$ cat config.mk
export PLATFORM = asap7
export DESIGN_NAME = osc_clk_divider_flat
export DESIGN_NICKNAME = d
export VERILOG_FILES = /design/src/rtl/osc_clk_divider_pkg.sv /design/src/rtl/osc_clk_divider_if.sv /design/src/rtl/osc_clk_divider_channel.sv /design/src/rtl/osc_clk_divider.sv /design/src/flat_wrapper.sv
export SDC_FILE = /design/constraint.sdc
export NUM_CORES = 1
export LEC_CHECK = 0
export BUFFER_PORTS_ARGS = -buffer_cell BUFx3_ASAP7_75t_R
export CAP_MARGIN = 20
export CORE_ASPECT_RATIO = 0.75
export CORE_MARGIN = 1
export CORE_UTILIZATION = 25
export CORNER = TC
export DETAILED_ROUTE_END_ITERATION = 10
export PLACE_DENSITY = 0.4
export REMOVE_ABC_BUFFERS = 1
export SETUP_SLACK_MARGIN = 5.0
export SLEW_MARGIN = 0
export SYNTH_ARGS = -nofsm -noshare
export SYNTH_HDL_FRONTEND = slang
export SYNTH_HIERARCHICAL = 1
export SYNTH_MINIMUM_KEEP_SIZE = 0
export SYNTH_SLANG_ARGS = --single-unit
$ cat constraint.sdc
# times in ps, capacitances in fF
create_clock -name clkin -period 345 [get_ports clkin]
set_input_delay 0 -clock clkin [delete_from_list [all_inputs] [get_ports clkin]]
set_output_delay 0 -clock clkin [all_outputs]
set_load 1 [all_outputs]
$ cat src/rtl/osc_clk_divider_pkg.sv
// Shared definitions for the oscillator clock divider.
// Holds the parameter defaults and the channel-index width helper.
// Imported by the interface, the per-channel divider and the top level.
package osc_div_pkg;

  // Default divisor width; the largest divisor is 2^DIV_WIDTH-1.
  localparam int unsigned DIV_WIDTH_DEF   = 8;

  // Divisor loaded into every channel at reset.
  localparam int unsigned DEFAULT_DIV_DEF = 2;

  // Width of the channel-select field. A single-channel build still gets
  // one select bit, so div_ch never collapses to a zero-width vector.
  function automatic int unsigned ch_idx_w(input int unsigned channels);
    return (channels <= 1) ? 1 : $clog2(channels);
  endfunction

endpackage

$ cat src/rtl/osc_clk_divider_if.sv
// Control/status bundle of the oscillator clock divider.
// master: en, sync, div_wr, div_ch, div_val out; tick, clk_out, pending in.
// slave : the divider side, directions mirrored.
interface osc_clk_divider_if
  import osc_div_pkg::*;
#(
  parameter int unsigned CHANNELS  = 4,
  parameter int unsigned DIV_WIDTH = DIV_WIDTH_DEF
);

  localparam int unsigned CH_W = ch_idx_w(CHANNELS);

  logic [CHANNELS-1:0]  en;       // per-channel run enable
  logic                 sync;     // one-cycle pulse, phase-aligns all channels
  logic                 div_wr;   // divisor write strobe
  logic [CH_W-1:0]      div_ch;   // target channel of div_wr
  logic [DIV_WIDTH-1:0] div_val;  // divisor written by div_wr
  logic [CHANNELS-1:0]  tick;     // one-cycle strobe per channel period
  logic [CHANNELS-1:0]  clk_out;  // registered divided square wave
  logic [CHANNELS-1:0]  pending;  // written divisor awaiting application

  modport master (
    output en, sync, div_wr, div_ch, div_val,
    input  tick, clk_out, pending
  );

  modport slave (
    input  en, sync, div_wr, div_ch, div_val,
    output tick, clk_out, pending
  );

endinterface

$ cat src/rtl/osc_clk_divider_channel.sv
// One divider channel: counts clkin edges modulo N and emits tick/clk_out.
// Ports: clkin/reset; en, sync, wr, wr_val in; tick, clk_out, pending out.
// Latency: outputs are registered straight from the counter; no handshake,
// a write is always accepted (held pending until the next period boundary).
module osc_div_channel
  import osc_div_pkg::*;
#(
  parameter int unsigned DIV_WIDTH   = DIV_WIDTH_DEF,
  parameter int unsigned DEFAULT_DIV = DEFAULT_DIV_DEF
) (
  input  logic                 clkin,
  input  logic                 reset,
  input  logic                 en,
  input  logic                 sync,
  input  logic                 wr,       // write already decoded for this channel
  input  logic [DIV_WIDTH-1:0] wr_val,
  output logic                 tick,
  output logic                 clk_out,
  output logic                 pending
);

  logic [DIV_WIDTH-1:0] act_div;   // divisor governing the current period
  logic [DIV_WIDTH-1:0] pend_div;  // divisor waiting for the next boundary
  logic [DIV_WIDTH-1:0] cnt;       // position inside the current period
  logic [DIV_WIDTH-1:0] eff_n;     // active divisor with 0 treated as 1
  logic                 at_wrap;   // this edge ends the current period
  logic                 restart;   // this edge starts a new period
  logic                 in_high;   // counter sits in the high half of the wave

  always_comb begin
    eff_n   = (act_div == '0) ? DIV_WIDTH'(1) : act_div;
    at_wrap = (cnt == eff_n - DIV_WIDTH'(1));
    restart = sync | at_wrap;
    // floor(N/2): odd N gets the shorter high phase, N=1 never goes high.
    in_high = (cnt < (eff_n >> 1));
  end

  always_ff @(posedge clkin) begin
    if (reset) begin
      act_div  <= DIV_WIDTH'(DEFAULT_DIV);
      pend_div <= '0;
      pending  <= 1'b0;
      cnt      <= '0;
      tick     <= 1'b0;
      clk_out  <= 1'b0;
    end else if (!en) begin
      // Idle channel: park the counter and hand over any queued divisor now.
      // A write arriving this same edge is newer, so it wins.
      cnt     <= '0;
      tick    <= 1'b0;
      clk_out <= 1'b0;
      pending <= 1'b0;
      if (wr) begin
        act_div <= wr_val;
      end else if (pending) begin
        act_div <= pend_div;
      end
    end else begin
      // sync restarts the period without emitting the end-of-period strobe.
      tick    <= at_wrap & ~sync;
      clk_out <= in_high;
      cnt     <= restart ? '0 : cnt + DIV_WIDTH'(1);
      if (restart && pending) begin
        act_div <= pend_div;
        pending <= 1'b0;
      end
      // Placed after the load so a write on a boundary edge stays queued
      // for the following boundary instead of taking effect immediately.
      if (wr) begin
        pend_div <= wr_val;
        pending  <= 1'b1;
      end
    end
  end

endmodule

$ cat src/rtl/osc_clk_divider.sv
// Multi-channel divider of the on-chip oscillator clock.
// Ports: clkin, reset (sync, active high); bus (slave) carries enables,
// sync, divisor writes and the per-channel tick/clk_out/pending outputs.
// Latency: outputs registered, no input-to-output combinational path;
// divisor writes are never refused.
module osc_clk_divider
  import osc_div_pkg::*;
#(
  parameter int unsigned CHANNELS    = 4,
  parameter int unsigned DIV_WIDTH   = DIV_WIDTH_DEF,
  parameter int unsigned DEFAULT_DIV = DEFAULT_DIV_DEF
) (
  input  logic               clkin,
  input  logic               reset,
  osc_clk_divider_if.slave   bus
);

  localparam int unsigned CH_W = ch_idx_w(CHANNELS);

  // Write decode: a channel index beyond CHANNELS-1 matches no channel,
  // so such writes fall away without extra range logic.
  logic [CHANNELS-1:0] wr_hit;

  always_comb begin
    wr_hit = '0;
    for (int c = 0; c < CHANNELS; c++) begin
      wr_hit[c] = bus.div_wr && (bus.div_ch == CH_W'(c));
    end
  end

  for (genvar c = 0; c < CHANNELS; c++) begin : g_ch
    osc_div_channel #(
      .DIV_WIDTH   (DIV_WIDTH),
      .DEFAULT_DIV (DEFAULT_DIV)
    ) u_ch (
      .clkin   (clkin),
      .reset   (reset),
      .en      (bus.en[c]),
      .sync    (bus.sync),          // shared fan-out to every channel
      .wr      (wr_hit[c]),
      .wr_val  (bus.div_val),
      .tick    (bus.tick[c]),
      .clk_out (bus.clk_out[c]),
      .pending (bus.pending[c])
    );
  end

endmodule
$ cat src/flat_wrapper.sv
// flat-port wrapper written by rule: the top's interface ports become plain ports
module osc_clk_divider_flat import osc_div_pkg::*;
#(
  parameter int unsigned CHANNELS    = 4,
  parameter int unsigned DIV_WIDTH   = DIV_WIDTH_DEF,
  parameter int unsigned DEFAULT_DIV = DEFAULT_DIV_DEF
)
  (clkin, reset, bus_en, bus_sync, bus_div_wr, bus_div_ch, bus_div_val, bus_tick, bus_clk_out, bus_pending);
  osc_clk_divider_if #(.CHANNELS(CHANNELS), .DIV_WIDTH(DIV_WIDTH)) bus_i ();
  input  logic clkin;
  input  logic reset;
  input wire logic [$bits(bus_i.en)-1:0] bus_en;
  input wire logic [$bits(bus_i.sync)-1:0] bus_sync;
  input wire logic [$bits(bus_i.div_wr)-1:0] bus_div_wr;
  input wire logic [$bits(bus_i.div_ch)-1:0] bus_div_ch;
  input wire logic [$bits(bus_i.div_val)-1:0] bus_div_val;
  output wire logic [$bits(bus_i.tick)-1:0] bus_tick;
  output wire logic [$bits(bus_i.clk_out)-1:0] bus_clk_out;
  output wire logic [$bits(bus_i.pending)-1:0] bus_pending;
  assign bus_i.en = bus_en;
  assign bus_i.sync = bus_sync;
  assign bus_i.div_wr = bus_div_wr;
  assign bus_i.div_ch = bus_div_ch;
  assign bus_i.div_val = bus_div_val;
  assign bus_tick = bus_i.tick;
  assign bus_clk_out = bus_i.clk_out;
  assign bus_pending = bus_i.pending;
  osc_clk_divider #(.CHANNELS(CHANNELS), .DIV_WIDTH(DIV_WIDTH), .DEFAULT_DIV(DEFAULT_DIV)) u_core (.clkin(clkin), .reset(reset), .bus(bus_i));
endmodule
Yosys cells after proc, flatten, opt, wreduce, memory -nomap -nowiden
Cells that the tools add are included.
- register bits after elaboration: 108
- input bits: 18
- output and inout port bits: 12
- word-level logic and storage cells: 125
- add/sub/neg operators: 8
- order comparisons: 4
- eq/ne operators: 11
- muxes and demuxes: 28
- bitwise logic cells: 13
- reduce and logical (&&, ||, !) cells: 37
- operator list (kind ; number):
    two-way mux 8 bit ; 20
    adder 8 x 1 -> 8 bit (second input constant) ; 4
    == test 8 bit ; 4
    logical NOT 8 bit ; 4
    < comparator 8 x 7 -> 1 bit ; 4
    subtractor 8 x 1 -> 8 bit (second input constant) ; 4
    AND reduction 2 bit ; 8
    nonzero test 3 bit ; 4
    OR reduction 3 bit ; 4
    logical AND 1 bit ; 8
    two-way mux 1 bit ; 8
    != test 2 x 1 -> 1 bit (second input constant) ; 4
    nonzero test 2 bit ; 4
    OR reduction 2 bit ; 4
    inverter 1 bit ; 5
    AND 1 bit ; 4
    == test 2 bit (second input constant) ; 2
    OR 1 bit ; 4
    == test 2 x 1 -> 1 bit (second input constant) ; 1
    logical NOT 2 bit ; 1

Logic depth before layout (Yosys ltp)
Gate-level depths: netlist (run 1).
- word-level depth: 8
- gate-level depth with buffers: 9
- mapped depth without buffers: 7

Modules after synthesis
Netlist (run 1), hierarchy kept.
- by module, submodules not included (module ; instances ; cells each ; area an instance (um^2) ; seq. area each (um^2)):
    osc_div_channel ; 4 ; 173 ; 22.060 ; 7.873
    osc_clk_divider ; 1 ; 6 ; 0.510 ; 0.000

Worst setup path after synthesis (run 1)
No wires, ideal clock.
- path type: register -> register
- from: reg u_core.g_ch[0].u_ch.act_div[5]
- to: reg u_core.g_ch[0].u_ch.act_div[1]
- library setup time: 18.6 ps
- arrival time: 320.3 ps
- data required time: 326.4 ps
- setup slack: 6.1 ps
- stages on the path, launching flop included: 9
- path buffers: 1
- clock period less this slack: 338.9 ps
- path through: DFFHQNx1 > AND4x2 > OR3x2 > OR5x1 > AO32x1 > OA21x2 > BUFx6f > NOR2x2 > OA22x2
- longest elaborated chain between the ends: 8
- ends and longest elaborated chain (element ; line ; RTL):
    start: declaration ; osc_clk_divider_channel.sv:22 ; logic [DIV_WIDTH-1:0] act_div;
    start signal: assignment ; osc_clk_divider_channel.sv:40 ; act_div <= DIV_WIDTH'(DEFAULT_DIV);
    start signal: assignment ; osc_clk_divider_channel.sv:54 ; act_div <= wr_val;
    start signal: assignment ; osc_clk_divider_channel.sv:56 ; act_div <= pend_div;
    logical NOT 8 bit ; osc_clk_divider_channel.sv:31 ; eff_n = (act_div == '0) ? DIV_WIDTH'(1) : act_div;
    two-way mux 8 bit (*) ; osc_clk_divider_channel.sv:31 ;
    subtractor 8 x 1 -> 8 bit (*) ; osc_clk_divider_channel.sv:32 ; at_wrap = (cnt == eff_n - DIV_WIDTH'(1));
    == test 8 bit (*) ; osc_clk_divider_channel.sv:32 ;
    OR 1 bit (*) ; osc_clk_divider_channel.sv:33 ; restart = sync | at_wrap;
    logical AND 1 bit (*) ; osc_clk_divider_channel.sv:63 ; if (restart && pending) begin
    != test 2 x 1 -> 1 bit (no line) (*) ; - ;
    AND reduction 2 bit (no line) (*) ; - ;
Every way passes the cells marked *; elsewhere a longest branch is shown, timed or not.
A chain may end at the register's enable or synchronous reset.

Worst setup path in the final report (run 1)
- from: reg u_core.g_ch[3].u_ch.act_div[2]
- to: reg u_core.g_ch[3].u_ch.pending
- longest elaborated chain between the ends: 7
- ends and longest elaborated chain (element ; line ; RTL):
    start: declaration ; osc_clk_divider_channel.sv:22 ;
    start signal: assignment ; osc_clk_divider_channel.sv:40 ;
    start signal: assignment ; osc_clk_divider_channel.sv:54 ;
    start signal: assignment ; osc_clk_divider_channel.sv:56 ;
    logical NOT 8 bit ; osc_clk_divider_channel.sv:31 ;
    two-way mux 8 bit (*) ; osc_clk_divider_channel.sv:31 ;
    subtractor 8 x 1 -> 8 bit (*) ; osc_clk_divider_channel.sv:32 ;
    == test 8 bit (*) ; osc_clk_divider_channel.sv:32 ;
    OR 1 bit (*) ; osc_clk_divider_channel.sv:33 ;
    logical AND 1 bit (*) ; osc_clk_divider_channel.sv:63 ;
    nonzero test 2 bit (no line) (*) ; - ;
    end signal: assignment ; osc_clk_divider_channel.sv:42 ; pending <= 1'b0;
    end signal: assignment ; osc_clk_divider_channel.sv:65 ; pending <= 1'b0;
    end signal: assignment ; osc_clk_divider_channel.sv:71 ; pending <= 1'b1;
    end: declaration ; osc_clk_divider_channel.sv:19 ; output logic pending
Marks and branches as above.

==> results of run 1 <==
stage by stage:
| step | utilization | total power, mW | setup TNS, ps |
|---|---|---|---|
| 6_report | 0.2887 | 0.8066 | 0 |
| 5_1_grt | 0.2887 | 0.8306 | 0 |
| 4_1_cts | 0.2880 | 0.8153 | 0 |
| 3_5_place_dp | 0.2718 | 0.5084 | -2.884 |
| 3_3_place_gp | 0.2718 | 0.5083 | -0.5416 |
| 2_1_floorplan | - | 0.4785 | 0 |
repair_timing:
| action | in CTS | in global routing |
|---|---|---|
| hold buffers | 35 | 0 |
| setup buffers | 0 | 2 |
| endpoints found under the hold margin | 76 | 0 |
| pin swaps | 0 | 0 |
| endpoints found under the setup margin | 29 | 6 |
| gates resized for setup | 4 | 4 |
state kept, by name (all words and copies together) (netlist names):
name,cells
u_core/g_ch.u_ch/act_div,32
u_core/g_ch.u_ch/clk_out,4
u_core/g_ch.u_ch/cnt,32
u_core/g_ch.u_ch/pend_div,32
u_core/g_ch.u_ch/pending,4
u_core/g_ch.u_ch/tick,4
critical path, stage by stage, from the launching register on:
cell,delay [ps]
DFFHQNx1,72
BUFx3,29
AND3x1,29
AOI221x1,19
AO21x1,27
OR5x1,42
OA21x2,31
BUFx3,26
AO32x1,33
BUFx2,19
final cells by class:
type | instances | area [sq um]
inverter | 86 | 3.791
tap | 120 | 3.499
timing repair buffer | 116 | 9.696
multi-input combinational | 468 | 49.91
clock buffer | 14 | 2.887
fill | 1564 | 250.1
sequential | 108 | 31.55
clock inverter | 2 | 0.1895
routing by layer:
metal / global-route usage / vias up
M1: - / 2593
M2: 0.1346 / 3478
M3: 0.09177 / 191
M4: 0.01374 / 23
M5: 0.01047 / 0
M6: 0 / 0
M7: 0 / -
worst max-delay path by stage:
stage,start,endpoint,slack (ps),cells past startpoint
global placement,u_core/g_ch[2].u_ch/act_div[4],u_core/g_ch[2].u_ch/act_div[1],-0.5,7
CTS,u_core/g_ch[2].u_ch/act_div[1],u_core/g_ch[2].u_ch/pending,11,8
global route,u_core/g_ch[1].u_ch/act_div[1],u_core/g_ch[1].u_ch/pending,6,9
floorplan,u_core/g_ch[0].u_ch/act_div[4],u_core/g_ch[0].u_ch/act_div[1],5,7
detailed placement,u_core/g_ch[0].u_ch/act_div[1],u_core/g_ch[0].u_ch/act_div[1],-2,7
finish,u_core/g_ch[3].u_ch/act_div[2],u_core/g_ch[3].u_ch/pending,15,9
placed cells by master, fill, tap and decap left out, types with 9 or more instances in the layout:
cell,n
AND2x2,20
NAND2x1,76
BUFx8,9
BUFx2,35
OAI22x1,28
INVx1,84
OA211x2,36
BUFx3,80
AO21x1,60
AND3x1,41
DFFHQNx1,104
OR2x2,16
XOR2x2,16
NOR2x1,40
OR3x1,16
Yosys cell counts:
library cell	number
DFFHQNx1	108
INVx1	84
NAND2x1	76
AO21x1	64
AND3x1	41
NOR2x1	40
OA211x2	36
OAI22x1	28
AND2x2	20
BUFx2	16
OR2x2	16
OR3x1	16
XOR2x2	16
BUFx6f	12
AND4x1	8
AND4x2	8
AO32x1	8
BUFx3	8
MAJx2	8
NAND3x1	8
OA21x2	8
OR4x1	8
OR5x1	8
XNOR2x2	8
AND5x1	4
AO22x1	4
AOI211x1	4
AOI21x1	4
AOI221x1	4
NOR2x2	4
OA222x2	4
OA22x2	4
OR3x2	4
XNOR2x1	4
AND3x2	3
INVx2	2
power by group:
part | total (mW) | internal [mW] | switching, mW
Combinational | 0.112 | 0.0564 | 0.0556
Sequential | 0.388 | 0.381 | 0.00736
Clock | 0.306 | 0.173 | 0.134
Total | 0.807 | 0.610 | 0.197
cells by family (layout without fill, tap and decap cells):
group                      count (synthesis)  count (layout)  synth area share
AOI/OAI and AO/OA                        168             168            0.2188
DFF                                      108             108            0.3549
xor gates and xnor gates                  28              28           0.05126
buffers and inverters                    122             218           0.08346
adders and majority gates                  8               8           0.01183
and+or+nand+nor                          264             264            0.2798
==> results by group, run 1 <==
Status
  – Status: finished clean

CTS
  – Worst-Skew Late Latency: between 50 and 60 ps
  – Clock Sinks: approximately 110
  – Clock root cell: BUFx8
  – CTS tree: done
  – H-Tree Depth: 3
  – Deepest clock path buffer count: 2
  – Num CTS Buffers: 9
  – CTS clk-pin slew, worst paths: 21 ps

Cells and area
  – Nets: about 800
  – Layout Cells excl Fill: approximately 910
  – Antenna diode count: 0
  – Share of cells above drive strength 1: 0.3539
  – Non-Filler Cell Area, Final: slightly above 100 sq um
  – Synth-to-layout area growth: 14.39%

Timing
  – Worst Setup Slack, final: around 15 ps
  – Final setup viols: 0
  – Hold Worst Slack: approximately 2.1 ps
  – Clock period minus final worst setup slack: 330.4 ps
  – Final hold vios: 0
  – Slew headroom: 0.5472
  – Final clock skew: between 4 and 5 ps
  – RSZ-0062 raised after global routing: no
  – Max-slew violation count: 0
  – Pin slew with the least headroom to its limit: around 140 ps
  – Highest Clock Rate: 3027 MHz
  – Crit share post-route: 0.9576

Routing
  – Drt total wl: ~1.8 mm
  – Drt wl/cell: 1.974 um
  – Via count: roughly 6.3k
  – WL M4: around 87 um
  – Top routing layer in use: M5
  – DRT Pass-1 Iters: 4
  – DRT antenna net count: 0
  – WL M2: around 890 um
  – WL M3: around 800 um
  – Via density per instance: around 7
  – Iter 0 DRT Violations: 162
  – DRC: 0

GRT
  – Largest net degree at the start of global routing: 19
  – Vias in the first global route: 5854
  – GRT Util Overall: 0.05104
  – First-pass GRT wire length: about 2.9 mm
  – Total gr overflow: 0

Yosys
  – Yosys top cell by area: DFFHQNx1
  – Synthesis warning total: 37
  – Synth cell types: 36
  – Yosys reg bits: approximately 110
  – Syn avg cell area: roughly 0.13 sq um
  – Post-synth top area share: 0.3549
  – Top cells by area, synth: DFFHQNx1 35%, NAND2x1 7.5%, AO21x1 6.3%, OA211x2 4.7%, OAI22x1 4.6%
  – Post-synthesis cell area: around 90 sq um
  – Synth Instances: 698
  – Seq/Total Area, Yosys: 0.3549

Placed design
  – Buffers on Ports: 29
  – Routability Congestion: ~0.53
  – Pre-CTS setup slack: -1.996 ps
  – Placed Area: roughly 96 sq um
  – Inst Count DP: 861
  – Final HPWL DP: around 1.3 mm

Worst setup path
  – FF-to-FF Start: u_core/g_ch[3].u_ch/act_div[2]
  – Crit Path Max Fanout: 9
  – Critical path type: reg -> reg
  – RR Endpoint: u_core/g_ch[3].u_ch/pending
  – Crit path launch type: register
  – Worst Reg2Reg Path Length in Cells: 9
  – CP arrival: approximately 380 ps
  – Reg2Reg Setup Slack: ~15 ps
  – Setup crit end kind: register
  – CP required: approximately 400 ps

Die
  – Die width: 23.76 um
  – Rows: 60
  – I/O pins: 30
  – Die Area: about 440 sq um
  – Total core area: around 350 sq um
  – Die Y-Extent: 18.32 um
  – Starting Density: 0.2524

Hold path
  – Worst Hold End: u_core/g_ch[1].u_ch/tick
  – Hold path cells: 4
  – Min-delay src: bus_sync
  – Hold Crit Class: in -> reg

Power and ir drop
  – PwrDens: 7945 nW/um^2
  – Worst VDD drop: ~3.4 mV
  – Lkg Pwr: around 100 nW

Flow run
  – Max-cap violation count: 0
(Power assumes the default switching activity.)
==> run 2: changes to the inputs <==
--- a/config.mk
+++ b/config.mk
@@ -14,2 +14,3 @@
 export DETAILED_ROUTE_END_ITERATION = 10
+export HOLD_SLACK_MARGIN = 15.0
 export PLACE_DENSITY = 0.4
--- a/constraint.sdc
+++ b/constraint.sdc
@@ -4,2 +4,2 @@
 set_output_delay 0 -clock clkin [all_outputs]
-set_load 1 [all_outputs]
+set_load 5 [all_outputs]
==> run 2 against run 1 <==
Clock power barely moved. Via count rose by 1.3%. Sequential cell count did not move. Worst hold slack improved by 17 ps. Fmax rose by 0.14%. Core utilization rose by 0.15 points. Critical endpoint is now u_core/g_ch[1].u_ch/pending. Largest cell class unchanged. Highest routed layer unchanged.
==> results by group, run 2 (synthesized netlist as in run 1, its figures left out) <==
Placed design
  – Routability Congestion: 0.5271 (unchanged)
  – Buffers on Ports: 29 (unchanged)
  – Pre-CTS setup slack: -1.996 ps (unchanged)
  – Final HPWL DP: 1.314 mm (unchanged)

CTS
  – H-Tree Depth: 3 (unchanged)
  – Clock root cell: BUFx8 (unchanged)
  – Num CTS Buffers: 9 (unchanged)
  – CTS tree: done (unchanged)
  – Clock Sinks: 108 (unchanged)
  – Worst-Skew Late Latency: 57 ps (about the same)
  – Deepest clock path buffer count: 2 (unchanged)
  – CTS clk-pin slew, worst paths: 21 ps (about the same)

Routing
  – Via density per instance: 6.910 (was 6.876)
  – Iter 0 DRT Violations: 146 (was 162)
  – DRT Pass-1 Iters: 2 (was 4)
  – Drt total wl: 1.809 mm (was 1.804 mm)
  – DRC: 0 (unchanged)
  – Via count: 6364 (was 6285)
  – Drt wl/cell: 1.964 um (was 1.974 um)
  – DRT antenna net count: 0 (unchanged)

Die
  – Starting Density: 0.2524 (unchanged)
  – Die width: 23.76 um (unchanged)
  – Total core area: 351.7 sq um (unchanged)
  – I/O pins: 30 (unchanged)
  – Die Y-Extent: 18.32 um (unchanged)
  – Rows: 60 (unchanged)
  – Die Area: 435.1 sq um (unchanged)

GRT
  – Total gr overflow: 0 (unchanged)
  – Largest net degree at the start of global routing: 19 (unchanged)
  – First-pass GRT wire length: 2.907 mm (was 2.902 mm)
  – GRT Util Overall: 0.05101 (was 0.05104)
  – Vias in the first global route: 5885 (was 5854)

Cells and area
  – Nets: 814 (was 807)
  – Synth-to-layout area growth: 14.97% (was 14.39%)
  – Antenna diode count: 0 (unchanged)
  – Multi-input logic area: 49.91 sq um (unchanged)
  – Largest regs: u_core/g_ch.u_ch/act_div (32), u_core/g_ch.u_ch/cnt (32), u_core/g_ch.u_ch/pend_div (32) (unchanged)
  – Share of cells above drive strength 1: 0.3596 (was 0.3539)
  – Commonest non-fill, non-tap cell in the layout: DFFHQNx1 (unchanged)
  – Commonest cells after routing, fill and taps aside: 104 x DFFHQNx1, 84 x INVx1, 80 x BUFx3 (unchanged)
  – Fill cells: 1568 (was 1564)
  – Reg area: 31.55 sq um (unchanged)

Timing
  – RSZ-0062 raised after global routing: no (unchanged)
  – Clock period minus final worst setup slack: 329.9 ps (was 330.4 ps)
  – Highest Clock Rate: 3031 MHz (was 3027 MHz)
  – Max-slew violation count: 0 (unchanged)
  – Final hold vios: 0 (unchanged)
  – Crit share post-route: 0.9562 (was 0.9576)
  – Slew headroom: 0.5538 (was 0.5472)
  – Final clock skew: 4.031 ps (was 4.022 ps)
  – Pin slew with the least headroom to its limit: 142.8 ps (was 144.9 ps)
  – Worst Setup Slack, final: 15.11 ps (was 14.64 ps)
  – Final setup viols: 0 (unchanged)

Hold path
  – Hold Crit Class: in -> reg (unchanged)
  – Hold path cells: 5 (was 4)

Power and ir drop
  – Worst VDD drop: 3.476 mV (was 3.427 mV)
  – Pwr Total: 0.8103 mW (was 0.8066 mW)
  – Lkg Pwr: 102.0 nW (was 101.5 nW)
  – PwrDens: 7942 nW/um^2 (was 7945 nW/um^2)

Worst setup path
  – Reg2Reg Setup Slack: 15 ps (about the same)
  – CP arrival: 384 ps (was 385 ps)
  – Crit path launch type: register (unchanged)
  – Setup crit end kind: register (unchanged)
  – Crit Path Max Fanout: 9 (unchanged)
  – Worst Reg2Reg Path Length in Cells: 9 (unchanged)
  – Critical path type: reg -> reg (unchanged)
  – CP required: 399 ps (about the same)

Status
  – Status: finished clean (unchanged)

Flow run
  – Max-cap violation count: 0 (unchanged)
[run 2: cell types whose count changed in the layout (fill, tap and decap cells not counted), sizes merged]
| cell | delta |
|---|---|
| BUF | +7 |
[run 2: power breakdown]
group	leakage [nW]	switching [mW]	internal, mW
clock	4.39	0.134	0.173
sequential	24.0	0.00734	0.381
combinational	73.6	0.0583	0.0574
[run 2: timing repair]
action / 4_1_cts / 5_1_grt
setup buffers: 0 / 2
hold buffers: 42 / 0
endpoints found under the setup margin: 29 / 6
hold endpoints to repair: 76 / 0
resized for setup: 4 / 4
[run 2: cell type report]
cell class,instances,area share
Clock buffer,14,0.02829
Clock inverter,2,0.001858
Inverter,86,0.03715
Multi-Input combinational cell,468,0.4891
Sequential cell,108,0.3092
Tap cell,120,0.03430
Timing Repair Buffer,123,0.1000
[run 2: through the flow]
step                      utilization  hold WS, ps  area (sq um)  setup TNS [ps]  cells
final                          0.2901        19.10         102.0               0    921
after global routing           0.2901        16.41         102.0               0    921
after CTS                      0.2895        15.70         101.8               0    919
after detailed placement       0.2718        29.74         95.60          -2.884    861
after global placement         0.2718        29.42         95.60         -0.5416    861
after floorplan                     -        10.64         85.13               0    662
[run 2: layer usage]
layer	vias up	GRT usage	wire (um)
M7	-	0	0
M6	0	0	0
M5	0	0.01065	28
M4	28	0.01490	103
M3	210	0.09402	815
M2	3519	0.1305	862
M1	2607	-	-
[run 2: worst paths after layout]
check / from / end
setup / recovery: u_core/g_ch[1].u_ch/act_div[1] / u_core/g_ch[1].u_ch/pending
hold / removal: bus_en[1] / u_core/g_ch[1].u_ch/pending
hold reg to reg: u_core/g_ch[0].u_ch/act_div[0] / u_core/g_ch[0].u_ch/act_div[0]
setup reg to reg: u_core/g_ch[1].u_ch/act_div[1] / u_core/g_ch[1].u_ch/pending
[run 2: critical path, stage by stage, from the launching register on]
cell	delay (ps)
DFFHQNx1	67
BUFx3	31
XOR2x2	35
AOI221x1	15
AO21x1	27
OR5x1	42
OA21x2	31
BUFx3	27
AO32x1	32
BUFx2	19
